[config.mk]
export PLATFORM = asap7
export DESIGN_NAME = debounce_sync_flat
export DESIGN_NICKNAME = d
export VERILOG_FILES = /design/src/rtl/debounce_sync_if.sv /design/src/rtl/debounce_sync.sv /design/src/flat_wrapper.sv
export SDC_FILE = /design/constraint.sdc
export NUM_CORES = 1
export LEC_CHECK = 0
export ABC_AREA = 1
export BUFFER_PORTS_ARGS = -buffer_cell BUFx2_ASAP7_75t_R
export CAP_MARGIN = 20
export CELL_PAD_IN_SITES_DETAIL_PLACEMENT = 1
export CELL_PAD_IN_SITES_GLOBAL_PLACEMENT = 1
export CORE_MARGIN = 2
export CORE_UTILIZATION = 46
export CORNER = BC
export DETAILED_ROUTE_END_ITERATION = 7
export PLACE_DENSITY = 0.89
export SYNTH_ARGS = -nofsm -noshare
export SYNTH_HDL_FRONTEND = slang
export SYNTH_SLANG_ARGS = --single-unit
[constraint.sdc]
# times in ps, capacitances in fF
create_clock -name clk -period 160 [get_ports clk]
set_input_delay 32 -clock clk [delete_from_list [all_inputs] [get_ports clk]]
set_output_delay 32 -clock clk [all_outputs]
set_load 2 [all_outputs]
[src/rtl/debounce_sync_if.sv]
// Signal bundle between a bouncy-input source and the debounce/synchronizer block.
// The master drives the raw input and sample strobe; the slave returns the clean level and edge strobes.
interface debounce_sync_if;
  logic raw_in;
  logic tick;
  logic d_clean;
  logic rise_pulse;
  logic fall_pulse;
  logic busy;

  modport master (
    output raw_in,
    output tick,
    input  d_clean,
    input  rise_pulse,
    input  fall_pulse,
    input  busy
  );

  modport slave (
    input  raw_in,
    input  tick,
    output d_clean,
    output rise_pulse,
    output fall_pulse,
    output busy
  );
endinterface

[src/rtl/debounce_sync.sv]
// Synchronizer chain, then a counter-qualified debounce FSM, then one-cycle edge strobes.
//   state       | meaning
//   S_LOW       | d_clean=0, input agrees with it
//   S_WAIT_HIGH | d_clean=0, counting tick-qualified 1 samples
//   S_HIGH      | d_clean=1, input agrees with it
//   S_WAIT_LOW  | d_clean=1, counting tick-qualified 0 samples
module debounce_sync #(
  parameter int SYNC_STAGES   = 2,
  parameter int STABLE_CYCLES = 8
) (
  input  logic            clk,
  input  logic            rst_n,
  debounce_sync_if.slave  dbif
);

  localparam int CNT_W = $clog2(STABLE_CYCLES + 1);
  localparam logic [CNT_W-1:0] CNT_LAST = CNT_W'(STABLE_CYCLES - 1);
  localparam logic [CNT_W-1:0] CNT_ONE  = CNT_W'(1);

  typedef enum logic [1:0] {
    S_LOW       = 2'd0,
    S_WAIT_HIGH = 2'd1,
    S_HIGH      = 2'd2,
    S_WAIT_LOW  = 2'd3
  } state_t;

  logic [SYNC_STAGES-1:0] sync_q;
  logic                   s_in;
  state_t                 state_q;
  logic [CNT_W-1:0]       cnt_q;
  logic                   d_clean_q;
  logic                   rise_q;
  logic                   fall_q;
  logic                   busy_q;

  always_ff @(posedge clk or negedge rst_n) begin
    if (!rst_n) begin
      sync_q <= '0;
    end else begin
      sync_q <= {sync_q[SYNC_STAGES-2:0], dbif.raw_in};
    end
  end

  assign s_in = sync_q[SYNC_STAGES-1];

  always_ff @(posedge clk or negedge rst_n) begin
    if (!rst_n) begin
      state_q   <= S_LOW;
      cnt_q     <= '0;
      d_clean_q <= 1'b0;
      rise_q    <= 1'b0;
      fall_q    <= 1'b0;
      busy_q    <= 1'b0;
    end else begin
      rise_q <= 1'b0;
      fall_q <= 1'b0;
      case (state_q)
        S_LOW: begin
          if (s_in && dbif.tick) begin
            // A single required sample commits straight away.
            if (STABLE_CYCLES == 1) begin
              state_q   <= S_HIGH;
              d_clean_q <= 1'b1;
              rise_q    <= 1'b1;
            end else begin
              state_q <= S_WAIT_HIGH;
              cnt_q   <= CNT_ONE;
              busy_q  <= 1'b1;
            end
          end
        end
        S_WAIT_HIGH: begin
          if (!s_in) begin
            state_q <= S_LOW;
            cnt_q   <= '0;
            busy_q  <= 1'b0;
          end else if (dbif.tick) begin
            if (cnt_q == CNT_LAST) begin
              state_q   <= S_HIGH;
              cnt_q     <= '0;
              busy_q    <= 1'b0;
              d_clean_q <= 1'b1;
              rise_q    <= 1'b1;
            end else begin
              cnt_q <= cnt_q + CNT_ONE;
            end
          end
        end
        S_HIGH: begin
          if (!s_in && dbif.tick) begin
            if (STABLE_CYCLES == 1) begin
              state_q   <= S_LOW;
              d_clean_q <= 1'b0;
              fall_q    <= 1'b1;
            end else begin
              state_q <= S_WAIT_LOW;
              cnt_q   <= CNT_ONE;
              busy_q  <= 1'b1;
            end
          end
        end
        S_WAIT_LOW: begin
          if (s_in) begin
            state_q <= S_HIGH;
            cnt_q   <= '0;
            busy_q  <= 1'b0;
          end else if (dbif.tick) begin
            if (cnt_q == CNT_LAST) begin
              state_q   <= S_LOW;
              cnt_q     <= '0;
              busy_q    <= 1'b0;
              d_clean_q <= 1'b0;
              fall_q    <= 1'b1;
            end else begin
              cnt_q <= cnt_q + CNT_ONE;
            end
          end
        end
        default: begin
          state_q <= S_LOW;
          cnt_q   <= '0;
          busy_q  <= 1'b0;
        end
      endcase
    end
  end

  assign dbif.d_clean    = d_clean_q;
  assign dbif.rise_pulse = rise_q;
  assign dbif.fall_pulse = fall_q;
  assign dbif.busy       = busy_q;

endmodule

[src/flat_wrapper.sv]
// flat-port wrapper written by rule: the top's interface ports become plain ports
module debounce_sync_flat 
#(
  parameter int SYNC_STAGES   = 2,
  parameter int STABLE_CYCLES = 8
)
  (clk, rst_n, dbif_raw_in, dbif_tick, dbif_d_clean, dbif_rise_pulse, dbif_fall_pulse, dbif_busy);
  debounce_sync_if dbif_i ();
  input  logic clk;
  input  logic rst_n;
  input wire logic [$bits(dbif_i.raw_in)-1:0] dbif_raw_in;
  input wire logic [$bits(dbif_i.tick)-1:0] dbif_tick;
  output wire logic [$bits(dbif_i.d_clean)-1:0] dbif_d_clean;
  output wire logic [$bits(dbif_i.rise_pulse)-1:0] dbif_rise_pulse;
  output wire logic [$bits(dbif_i.fall_pulse)-1:0] dbif_fall_pulse;
  output wire logic [$bits(dbif_i.busy)-1:0] dbif_busy;
  assign dbif_i.raw_in = dbif_raw_in;
  assign dbif_i.tick = dbif_tick;
  assign dbif_d_clean = dbif_i.d_clean;
  assign dbif_rise_pulse = dbif_i.rise_pulse;
  assign dbif_fall_pulse = dbif_i.fall_pulse;
  assign dbif_busy = dbif_i.busy;
  debounce_sync #(.SYNC_STAGES(SYNC_STAGES), .STABLE_CYCLES(STABLE_CYCLES)) u_core (.clk(clk), .rst_n(rst_n), .dbif(dbif_i));
endmodule
==> results of run 1 <==
-- per-stage QoR --
| stage | util (%) | cell area, um^2 | instances | hold WS (ps) |
|---|---|---|---|---|
| 2_1_floorplan | - | 10.5 | 74 | 15.1 |
| 5_1_grt | 62.9 | 12.5 | 119 | 0.898 |
| 6_report | 62.9 | 12.5 | 119 | 1.20 |
| 3_5_place_dp | 60.6 | 12.0 | 114 | 31.8 |
| 3_3_place_gp | 60.6 | 12.0 | 114 | 31.4 |
| 4_1_cts | 62.9 | 12.5 | 119 | 1.54 |
-- cell families (layout without fill, tap and decap cells) --
kind of cell    count (synthesis)  count (layout)  share of synthesized area [%]
compound gates                 12              12                           13.7
xor+xnor                        4               4                           6.71
buf+inv                        15              28                           7.87
flops                          12              12                           45.5
other cells                     1              12                          0.437
simple gates                   19              19                           25.8
-- layer usage --
layer | wire length (um) | track usage [%]
M7 | 0 | 0
M6 | 0 | 0
M5 | 8 | 1.95
M4 | 12 | 1.34
M3 | 85 | 5.87
M2 | 54 | 5.56
-- Yosys cell counts (all sizes together) --
cell type  number
AND3            1
TIEHI           1
XOR2            2
NAND2           6
NAND3           2
AOI21           5
DFFASRHQN      12
AO21            1
AND2            1
AO22            1
OAI21           4
NOR2            7
INV            15
XNOR2           2
OA21            1
NOR3            2
-- repair_timing --
item | in CTS | in global routing
setup buffers | 0 | 0
hold buffers | 1 | 0
endpoints found under the hold margin | 1 | 0
-- flip-flops by register name (all words and copies together), names as in the netlist --
name	cells
u_core.dbif.rise_pulse	1
u_core.cnt_q	4
u_core.dbif.busy	1
u_core.dbif.fall_pulse	1
u_core.sync_q	2
u_core.state_q	2
u_core.dbif.d_clean	1
-- final timing paths --
kind                            cells after the start               from             endpoint
worst max-delay path                                4  u_core.state_q[1]  u_core.dbif.d_clean
worst min-delay path                                1              rst_n      u_core.cnt_q[0]
worst max register to register                      4  u_core.state_q[1]  u_core.dbif.d_clean
worst min register to register                      1   u_core.sync_q[0]     u_core.sync_q[1]
max in group asynchronous                           1              rst_n     u_core.sync_q[0]
min in group clk                                    2        dbif_raw_in     u_core.sync_q[0]
-- where the power goes --
group,switching [mW],internal [mW]
sequential,0.0136,0.0905
clock,0.0391,0.0531
combinational,0.0429,0.0276
-- final cells by class --
cell class,count,area (um^2)
clock buffers,4,0.394
well taps,32,0.933
tie cells,12,0.525
repair buffers,9,0.671
inverters,15,0.787
multi-input cells,35,4.62
fillers,152,7.35
flip-flops and latches,12,4.55
==> qor.yml, run 1 <==
clk_path_buf_depth: 2
post_route_cells_drive_above_1_share_pct: 33.3
grt_overflow: 0
viasPerCell: 5.00
mostFrequentLayoutCells: "12 x DFFASRHQNx1, 12 x TIEHIx1, 11 x BUFx2, 9 x INVx1, 6 x NOR2x1"
cpMaxStageDelayCell: "DFFASRHQNx1"
die_height_um: 8.66
p_per_area_nw_per_um2: 21400
syn_inst: 63
wl_per_cell_um: 1.34
setup_violations: 0
rows: 16
critPathCaptureType: "register"
crit_required_ps: 178
grt_use_total_pct: 3.00
skew_ps: 2.43
core_area_um2: 19.8
fin_tns_setup_ps: 0
cts.htree.levels: 1
regToRegSetupSlack_ps: 12
max_stage_delay_ps: 62
pre_cts_ws_ps: 13.8
maxClockFrequency_mhz: 6780
syn_area_um2: 10.0
clk_pin_slew_ps: 18
vias: 595
synth_cell_type_count: 24
leakagePower_nw: 5.60
worstMarginPinSlew_ps: 49.5
drv_cap: 0
synth_largest_area_cell: "DFFASRHQNx1"
place_hpwl_um: 137
min_path_type: "input port to async pin"
critPathKind: "register to register"
area_growth_pct: 24.8
grt_max_degree: 13
worst-path-max-fanout: 5
postCtsResizedCells: 0
clockRootBuffer: "BUFx2"
io_buffers: 7
total_power_mw: 0.267
drt_iter0_markers: 73
slew_violations: 0
numCtsBuffers: 3
firstDrtPassIters: 2
outcome: "finished, final reports clean"
ys_ff_latch: 12
start_util_pct: 50.4
ir_worst_vdd_v: 0.00497
avgSynthCellArea_um2: 0.159
drtAntennaViolNets: 0
die_area_um2: 75.0
yosys_warnings: 1
rsz0062_at_grt: "false"
setup_ws_ps: 12.5
grt_pass1_wl_um: 283
boundaryPins: 8
drc: 0
period_share_pct: 92.2
die_x_um: 8.66
ys_seq_area_share_pct: 45.5
synthTopCellsByArea: "DFFASRHQNx1 45%, NAND3x2 5.8%, AOI21x1 5.8%"
clk_latency_ps: 31
final_nets: 92
wl_um: 160
place_congestion: 0.484
critPathTopFamily: "flip-flops"
start_kind: "register"
crit_buf_inv: 0
crit_chain: "XOR2x1, NAND2x2, NOR2x1, OAI21x1"
slew_headroom_pct: 84.5
fin_crit_ps: 148
hold_viol_final: 0
cts_sinks: 12
yosysTopAreaCellShare_pct: 45.5
grt_pass1_vias: 596
crit_arrival_ps: 166
n_antenna_cell: 0
cts_tree: "built"
No activity file was read; power rests on OpenSTA's default activity.
==> inputs of run 2 (changes only) <==
--- a/config.mk
+++ b/config.mk
@@ -6,14 +6,14 @@
 export NUM_CORES = 1
 export LEC_CHECK = 0
 export ABC_AREA = 1
-export BUFFER_PORTS_ARGS = -buffer_cell BUFx2_ASAP7_75t_R
 export CAP_MARGIN = 20
 export CELL_PAD_IN_SITES_DETAIL_PLACEMENT = 1
 export CELL_PAD_IN_SITES_GLOBAL_PLACEMENT = 1
 export CORE_MARGIN = 2
-export CORE_UTILIZATION = 46
+export CORE_UTILIZATION = 49
 export CORNER = BC
 export DETAILED_ROUTE_END_ITERATION = 7
+export DONT_BUFFER_PORTS = 1
 export PLACE_DENSITY = 0.89
 export SYNTH_ARGS = -nofsm -noshare
 export SYNTH_HDL_FRONTEND = slang
==> run 2 against run 1 <==
Against the previous run:
- global-route usage increased by 0.070 points
- clock skew down 0.73 ps
- highest routed layer unchanged
- non-clock buffer count decreased by 5
- via count shrank 4.2%
- critical endpoint unchanged
- final cell count fell by 4.2%
- flip-flop and latch count is the same
==> qor.yml, run 2 (synthesized netlist as in run 1, its figures left out) <==
die_height_um: 8.52  # was 8.66 um
cts_tree: "built"  # unchanged
wl_m4_um: 18  # was 12 um
pwr-share-clk_pct: 35.1  # was 34.6%
start_util_pct: 52.3  # was 50.4%
regToRegSetupSlack_ps: 13  # was 12 ps
clk_path_buf_depth: 2  # unchanged
final_core_util_pct: 63.3  # was 62.9%
postCtsSetupRepairBufs: 0  # unchanged
critPathKind: "register to register"  # unchanged
clk_latency_ps: 31  # about the same
wl_um: 161  # was 160 um
critPathCaptureType: "register"  # unchanged
firstDrtPassIters: 2  # unchanged
final_nets: 87  # was 92
vias: 570  # was 595
start_kind: "register"  # unchanged
p_per_area_nw_per_um2: 21700  # was 21400 nW/um^2
outcome: "finished, final reports clean"  # unchanged
fin_hold_ws_ps: 1.09  # was 1.20 ps
p_seq_share_pct: 39.6  # was 39.0%
leakagePower_nw: 5.27  # was 5.60 nW
cts_sinks: 12  # unchanged
slew_violations: 0  # unchanged
grt_overflow: 0  # unchanged
viasPerCell: 5.00  # unchanged
drc: 0  # unchanged
die_area_um2: 72.5  # was 75.0 um^2
ir_worst_vdd_v: 0.00552  # was 0.00497 V
power.switching_mw: 0.0933  # was 0.0955 mW
grt_pass1_wl_um: 261  # was 283 um
maxClockFrequency_mhz: 6800  # was 6780 MHz
clk_pin_slew_ps: 17  # was 18 ps
place_hpwl_um: 134  # was 137 um
largestRegisters: "u_core.cnt_q: 4 flops, u_core.state_q: 2 flops, u_core.sync_q: 2 flops"  # unchanged
io_buffers: 0  # was 7
setup_violations: 0  # unchanged
endpoint: "u_core.dbif.d_clean"  # unchanged
p_sw_share_pct: 35.5  # was 35.8%
rr_worst_depth: 4  # unchanged
grt_pass1_vias: 566  # was 596
dr.max_layer_used: "M5"  # unchanged
mostFrequentLayoutCells: "12 x DFFASRHQNx1, 12 x TIEHIx1, 9 x INVx1, 6 x NOR2x1, 6 x BUFx2"  # was 12 x DFFASRHQNx1, 12 x TIEHIx1, 11 x BUFx2, 9 x INVx1, 6 x NOR2x1
rows: 16  # unchanged
crit_arrival_ps: 164  # was 166 ps
r2r_start: "u_core.state_q[1]"  # unchanged
worstMarginPinSlew_ps: 48.5  # was 49.5 ps
area_growth_pct: 21.1  # was 24.8%
worstSetupStartpoint: "u_core.state_q[1]"  # unchanged
m2_length_um: 54  # unchanged
wl_per_cell_um: 1.41  # was 1.34 um
min_path_type: "input port to async pin"  # unchanged
grt_max_degree: 13  # unchanged
fin_crit_ps: 147  # was 148 ps
rsz0062_at_grt: "false"  # unchanged
clockRootBuffer: "BUFx2"  # unchanged
drtAntennaViolNets: 0  # unchanged
boundaryPins: 8  # unchanged
numCtsBuffers: 3  # unchanged
skew_ps: 1.70  # was 2.43 ps
hold_viol_final: 0  # unchanged
die_x_um: 8.52  # was 8.66 um
worstReg2RegEnd: "u_core.dbif.d_clean"  # unchanged
drt_iter0_markers: 7  # was 73
grt_use_total_pct: 3.07  # was 3.00%
top_register: "u_core.cnt_q"  # unchanged
drv_cap: 0  # unchanged
post_route_cells_drive_above_1_share_pct: 29.3  # was 33.3%
n_antenna_cell: 0  # unchanged
slew_headroom_pct: 84.8  # was 84.5%
fin_tns_setup_ps: 0  # unchanged
period_share_pct: 91.9  # was 92.2%
cts.htree.levels: 1  # unchanged
core_area_um2: 19.1  # was 19.8 um^2
place_congestion: 0.496  # was 0.484
p_comb_share_pct: 25.3  # was 26.4%
crit_required_ps: 177  # was 178 ps
wl_m3_um: 81  # was 85 um
p_int_mw: 0.170  # was 0.171 mW
worst-path-max-fanout: 5  # unchanged
largest_register_ffs: 4  # unchanged
-- run 2: changes by cell type in the layout (fill, tap and decap cells not counted) --
cell	change
BUFx2	-5
-- run 2: worst min-delay path by stage --
stage                      from                endpoint  slack (ps)  cells after the start
final                     rst_n       u_core.state_q[0]           1                      1
after global routing      rst_n       u_core.state_q[0]         0.9                      1
after CTS                 rst_n       u_core.state_q[0]           1                      1
after detailed placement  rst_n       u_core.state_q[0]          15                      0
after global placement    rst_n  u_core.dbif.fall_pulse          15                      0
after floorplan           rst_n         u_core.cnt_q[0]          15                      0
-- run 2: through the flow --
stage          cell area, um^2  setup slack (ps)  cells  total power [mW]
5_1_grt                   12.1              10.2    114             0.272
3_5_place_dp              11.5              16.0    107             0.169
2_1_floorplan             10.5              22.1     74             0.163
6_report                  12.1              12.9    114             0.263
4_1_cts                   12.1              12.9    114             0.264
3_3_place_gp              11.5              17.6    107             0.168
-- run 2: cell type report --
class,count,area (um^2)
Fill cell,138,7.01
Multi-Input combinational cell,35,4.62
Sequential cell,12,4.55
Tap cell,32,0.933
Inverter,15,0.787
Tie cell,12,0.525
Clock buffer,4,0.394
Timing Repair Buffer,4,0.306
-- run 2: worst max-delay path, stage by stage, from the launching register on --
cell         delay [ps]
DFFASRHQNx1          61
XOR2x1               31
NAND2x2              18
NOR2x1               13
OAI21x1              10
-- run 2: routing by layer --
layer | vias up | track usage [%]
M7 | - | 0
M6 | 0 | 0
M5 | 0 | 1.31
M4 | 8 | 2.29
M3 | 29 | 5.86
M2 | 324 | 5.67
M1 | 209 | -
-- run 2: power by group through the flow --
| stage | Clock, mW | Sequential (mW) | Combinational, mW |
|---|---|---|---|
| 6_report | 0.0922 | 0.104 | 0.0665 |
| 5_1_grt | 0.0972 | 0.105 | 0.0702 |
| 4_1_cts | 0.0931 | 0.104 | 0.0667 |
| 3_5_place_dp | 0 | 0.106 | 0.0628 |
| 3_3_place_gp | 0 | 0.106 | 0.0625 |
| 2_1_floorplan | 0 | 0.106 | 0.0564 |
-- run 2: repair_timing --
item	4_1_cts	5_1_grt
resized for setup	0	0
endpoints found under the hold margin	13	0
hold buffers	3	0
==> inputs of run 3 (changes only) <==
--- a/config.mk
+++ b/config.mk
@@ -5,16 +5,15 @@
 export SDC_FILE = /design/constraint.sdc
 export NUM_CORES = 1
 export LEC_CHECK = 0
-export ABC_AREA = 1
 export CAP_MARGIN = 20
 export CELL_PAD_IN_SITES_DETAIL_PLACEMENT = 1
 export CELL_PAD_IN_SITES_GLOBAL_PLACEMENT = 1
 export CORE_MARGIN = 2
-export CORE_UTILIZATION = 49
+export CORE_UTILIZATION = 48
 export CORNER = BC
 export DETAILED_ROUTE_END_ITERATION = 7
 export DONT_BUFFER_PORTS = 1
-export PLACE_DENSITY = 0.89
+export PLACE_DENSITY = 0.88
 export SYNTH_ARGS = -nofsm -noshare
 export SYNTH_HDL_FRONTEND = slang
 export SYNTH_SLANG_ARGS = --single-unit
==> run 3 against run 2 <==
Against the previous run:
- global-route usage down 0.11 points
- first-iteration DRC count up 43%
- power down 0.15%
- maximum frequency down 1.8%
- routed wire length down 6.8%
- clock power down 1%
- largest power group unchanged
- highest routed layer unchanged
==> qor.yml, run 3 <==
drtAntennaViolNets: 0  # unchanged
grt_max_degree: 13  # unchanged
syn_area_um2: 8.62  # was 10.0 um^2
p_per_area_nw_per_um2: 24800  # was 21700 nW/um^2
start_util_pct: 51.2  # was 52.3%
regToRegSetupSlack_ps: 10  # was 13 ps
pre_cts_ws_ps: 12.5  # was 16.0 ps
slew_headroom_pct: 86.2  # was 84.8%
r2r_start: "u_core.cnt_q[1]"  # was u_core.state_q[1]
crit_required_ps: 177  # about the same
cts.htree.levels: 1  # unchanged
clk_pin_slew_ps: 16  # was 17 ps
grt_pass1_vias: 564  # was 566
largestRegisters: "u_core.cnt_q: 4 flops, u_core.state_q: 2 flops, u_core.sync_q: 2 flops"  # unchanged
fillerInstances: 125  # was 138
clk_path_buf_depth: 2  # unchanged
n_antenna_cell: 0  # unchanged
cts_tree: "built"  # unchanged
ys_async_sr_fraction_pct: 100  # unchanged
ys_ff_latch: 12  # unchanged
busiest_layer: "M3"  # unchanged
numCtsBuffers: 3  # unchanged
drt_iter0_markers: 10  # was 7
worst-path-max-fanout: 5  # unchanged
fin_crit_ps: 150  # was 147 ps
worstMarginPinSlew_ps: 44.3  # was 48.5 ps
place_congestion: 0.482  # was 0.496
start_kind: "register"  # unchanged
clockRootBuffer: "BUFx2"  # unchanged
vias: 524  # was 570
wl_m3_um: 77  # was 81 um
rr_worst_depth: 4  # unchanged
wl_per_cell_um: 1.44  # was 1.41 um
m2_length_um: 50  # was 54 um
drv_cap: 0  # unchanged
postCtsSetupRepairBufs: 0  # unchanged
yosys_warnings: 1  # unchanged
critPathKind: "register to register"  # unchanged
m3_usage_pct: 6.20  # was 5.86%
dominantRegCellSynth: "DFFASRHQNx1"  # unchanged
rows: 15  # was 16
rsz0062_at_grt: "false"  # unchanged
ys_seq_area_share_pct: 52.8  # was 45.5%
synth_commonest_cells: "12 x DFFASRHQNx1, 11 x INVx1, 6 x AO21x1"  # was 12 x DFFASRHQNx1, 9 x INVx1, 6 x NOR2x1
grt_overflow: 0  # unchanged
synth_largest_area_cell: "DFFASRHQNx1"  # unchanged
cts_sinks: 12  # unchanged
wl_m4_um: 16  # was 18 um
period_share_pct: 93.6  # was 91.9%
fin_hold_ws_ps: 2.13  # was 1.09 ps
io_buffers: 0  # unchanged
avgSynthCellArea_um2: 0.154  # was 0.159 um^2
viasPerCell: 5.04  # was 5.00
outcome: "finished, final reports clean"  # unchanged
core_area_um2: 16.8  # was 19.1 um^2
skew_ps: 1.82  # was 1.70 ps
crit_arrival_ps: 167  # was 164 ps
wl_um: 150  # was 161 um
syn_inst: 56  # was 63
critPathCaptureType: "register"  # unchanged
area_growth_pct: 23.0  # was 21.1%
synth.most_common_cell: "DFFASRHQNx1"  # unchanged
drc: 0  # unchanged
clk_latency_ps: 30  # was 31 ps
final_nets: 79  # was 87
hold_buffers: 3  # unchanged
die_x_um: 8.24  # was 8.52 um
grt_pass1_wl_um: 250  # was 261 um
leakagePower_nw: 4.36  # was 5.27 nW
die_height_um: 8.24  # was 8.52 um
synthTopCellsByArea: "DFFASRHQNx1 53%, AO21x1 6.1%, INVx1 5.6%"  # was DFFASRHQNx1 45%, NAND3x2 5.8%, AOI21x1 5.8%
slew_violations: 0  # unchanged
place_hpwl_um: 117  # was 134 um
min_path_type: "input port to async pin"  # unchanged
ir_worst_vdd_v: 0.00419  # was 0.00552 V
grt_use_total_pct: 2.96  # was 3.07%
m4_usage_pct: 1.63  # was 2.29%
largest_register_ffs: 4  # unchanged
die_area_um2: 67.8  # was 72.5 um^2
worstReg2RegEnd: "u_core.dbif.d_clean"  # unchanged
yosysTopAreaCellShare_pct: 52.8  # was 45.5%
fin_tns_setup_ps: 0  # unchanged
mostFrequentLayoutCells: "12 x DFFASRHQNx1, 12 x TIEHIx1, 11 x INVx1, 6 x AO21x1, 6 x BUFx2"  # was 12 x DFFASRHQNx1, 12 x TIEHIx1, 9 x INVx1, 6 x NOR2x1, 6 x BUFx2
hold_viol_final: 0  # unchanged
boundaryPins: 8  # unchanged
synth_cell_type_count: 21  # was 24
postCtsResizedCells: 0  # unchanged
post_route_cells_drive_above_1_share_pct: 24.3  # was 29.3%
firstDrtPassIters: 2  # unchanged
top_register: "u_core.cnt_q"  # unchanged
use_m2_pct: 5.18  # was 5.67%
setup_ws_ps: 10.2  # was 12.9 ps
maxClockFrequency_mhz: 6680  # was 6800 MHz
setup_violations: 0  # unchanged
-- run 3: cell count changes after synthesis, sizes merged, moves of 3 or more --
cell,change
AOI21,-3
AO21,+5
NOR2,-5
INV,-4
-- run 3: logic make-up after synthesis --
group                     after synthesis  share of synthesized area, %
AOI/OAI and AO/OA                      15                          18.4
and+or+nand+nor                        15                          20.0
DFF                                    12                          52.8
buffers and inverters                  12                          6.43
xor gates and xnor gates                1                          1.86
other                                   1                         0.508
-- run 3: metal layers --
layer,part of all wire [%],vias up
M3,51,23
M6,0,0
M1,-,203
M2,33,289
M4,11,9
M7,0,-
M5,4.0,0
-- run 3: worst max-delay path by stage --
stage | start | end | cells past startpoint
2_1_floorplan | u_core.sync_q[1] | u_core.cnt_q[2] | 4
3_3_place_gp | u_core.cnt_q[1] | u_core.cnt_q[2] | 4
3_5_place_dp | u_core.cnt_q[0] | u_core.dbif.d_clean | 4
4_1_cts | u_core.cnt_q[1] | u_core.dbif.d_clean | 4
5_1_grt | u_core.cnt_q[1] | u_core.dbif.d_clean | 4
6_report | u_core.cnt_q[1] | u_core.dbif.d_clean | 4
-- run 3: critical path, stage by stage, from the launching register on --
cell         delay, ps
DFFASRHQNx1         59
NOR2x2              13
AND5x2              37
NAND2x1             14
AOI211x1            12
-- run 3: report_power, final --
part	internal (mW)	switching (mW)
Sequential	0.0991	0.0151
Combinational	0.0258	0.0312
Clock	0.0531	0.0381
Total	0.178	0.0844
-- run 3: per-stage QoR --
stage / area, um^2 / total power [mW] / utilization (%) / cells
2_1_floorplan: 9.10 / 0.165 / - / 67
6_report: 10.6 / 0.262 / 62.9 / 104
3_5_place_dp: 9.99 / 0.170 / 59.3 / 97
5_1_grt: 10.6 / 0.272 / 62.9 / 104
3_3_place_gp: 9.99 / 0.169 / 59.3 / 97
4_1_cts: 10.6 / 0.264 / 62.9 / 104
-- run 3: layout make-up --
class	count	area (um^2)	area share (%)
multi-input cells	31	3.47	32.7
tie cells	12	0.525	4.95
repair buffers	4	0.306	2.89
clock buffers	4	0.394	3.71
well taps	30	0.875	8.25
inverters	11	0.481	4.54
flip-flops and latches	12	4.55	42.9
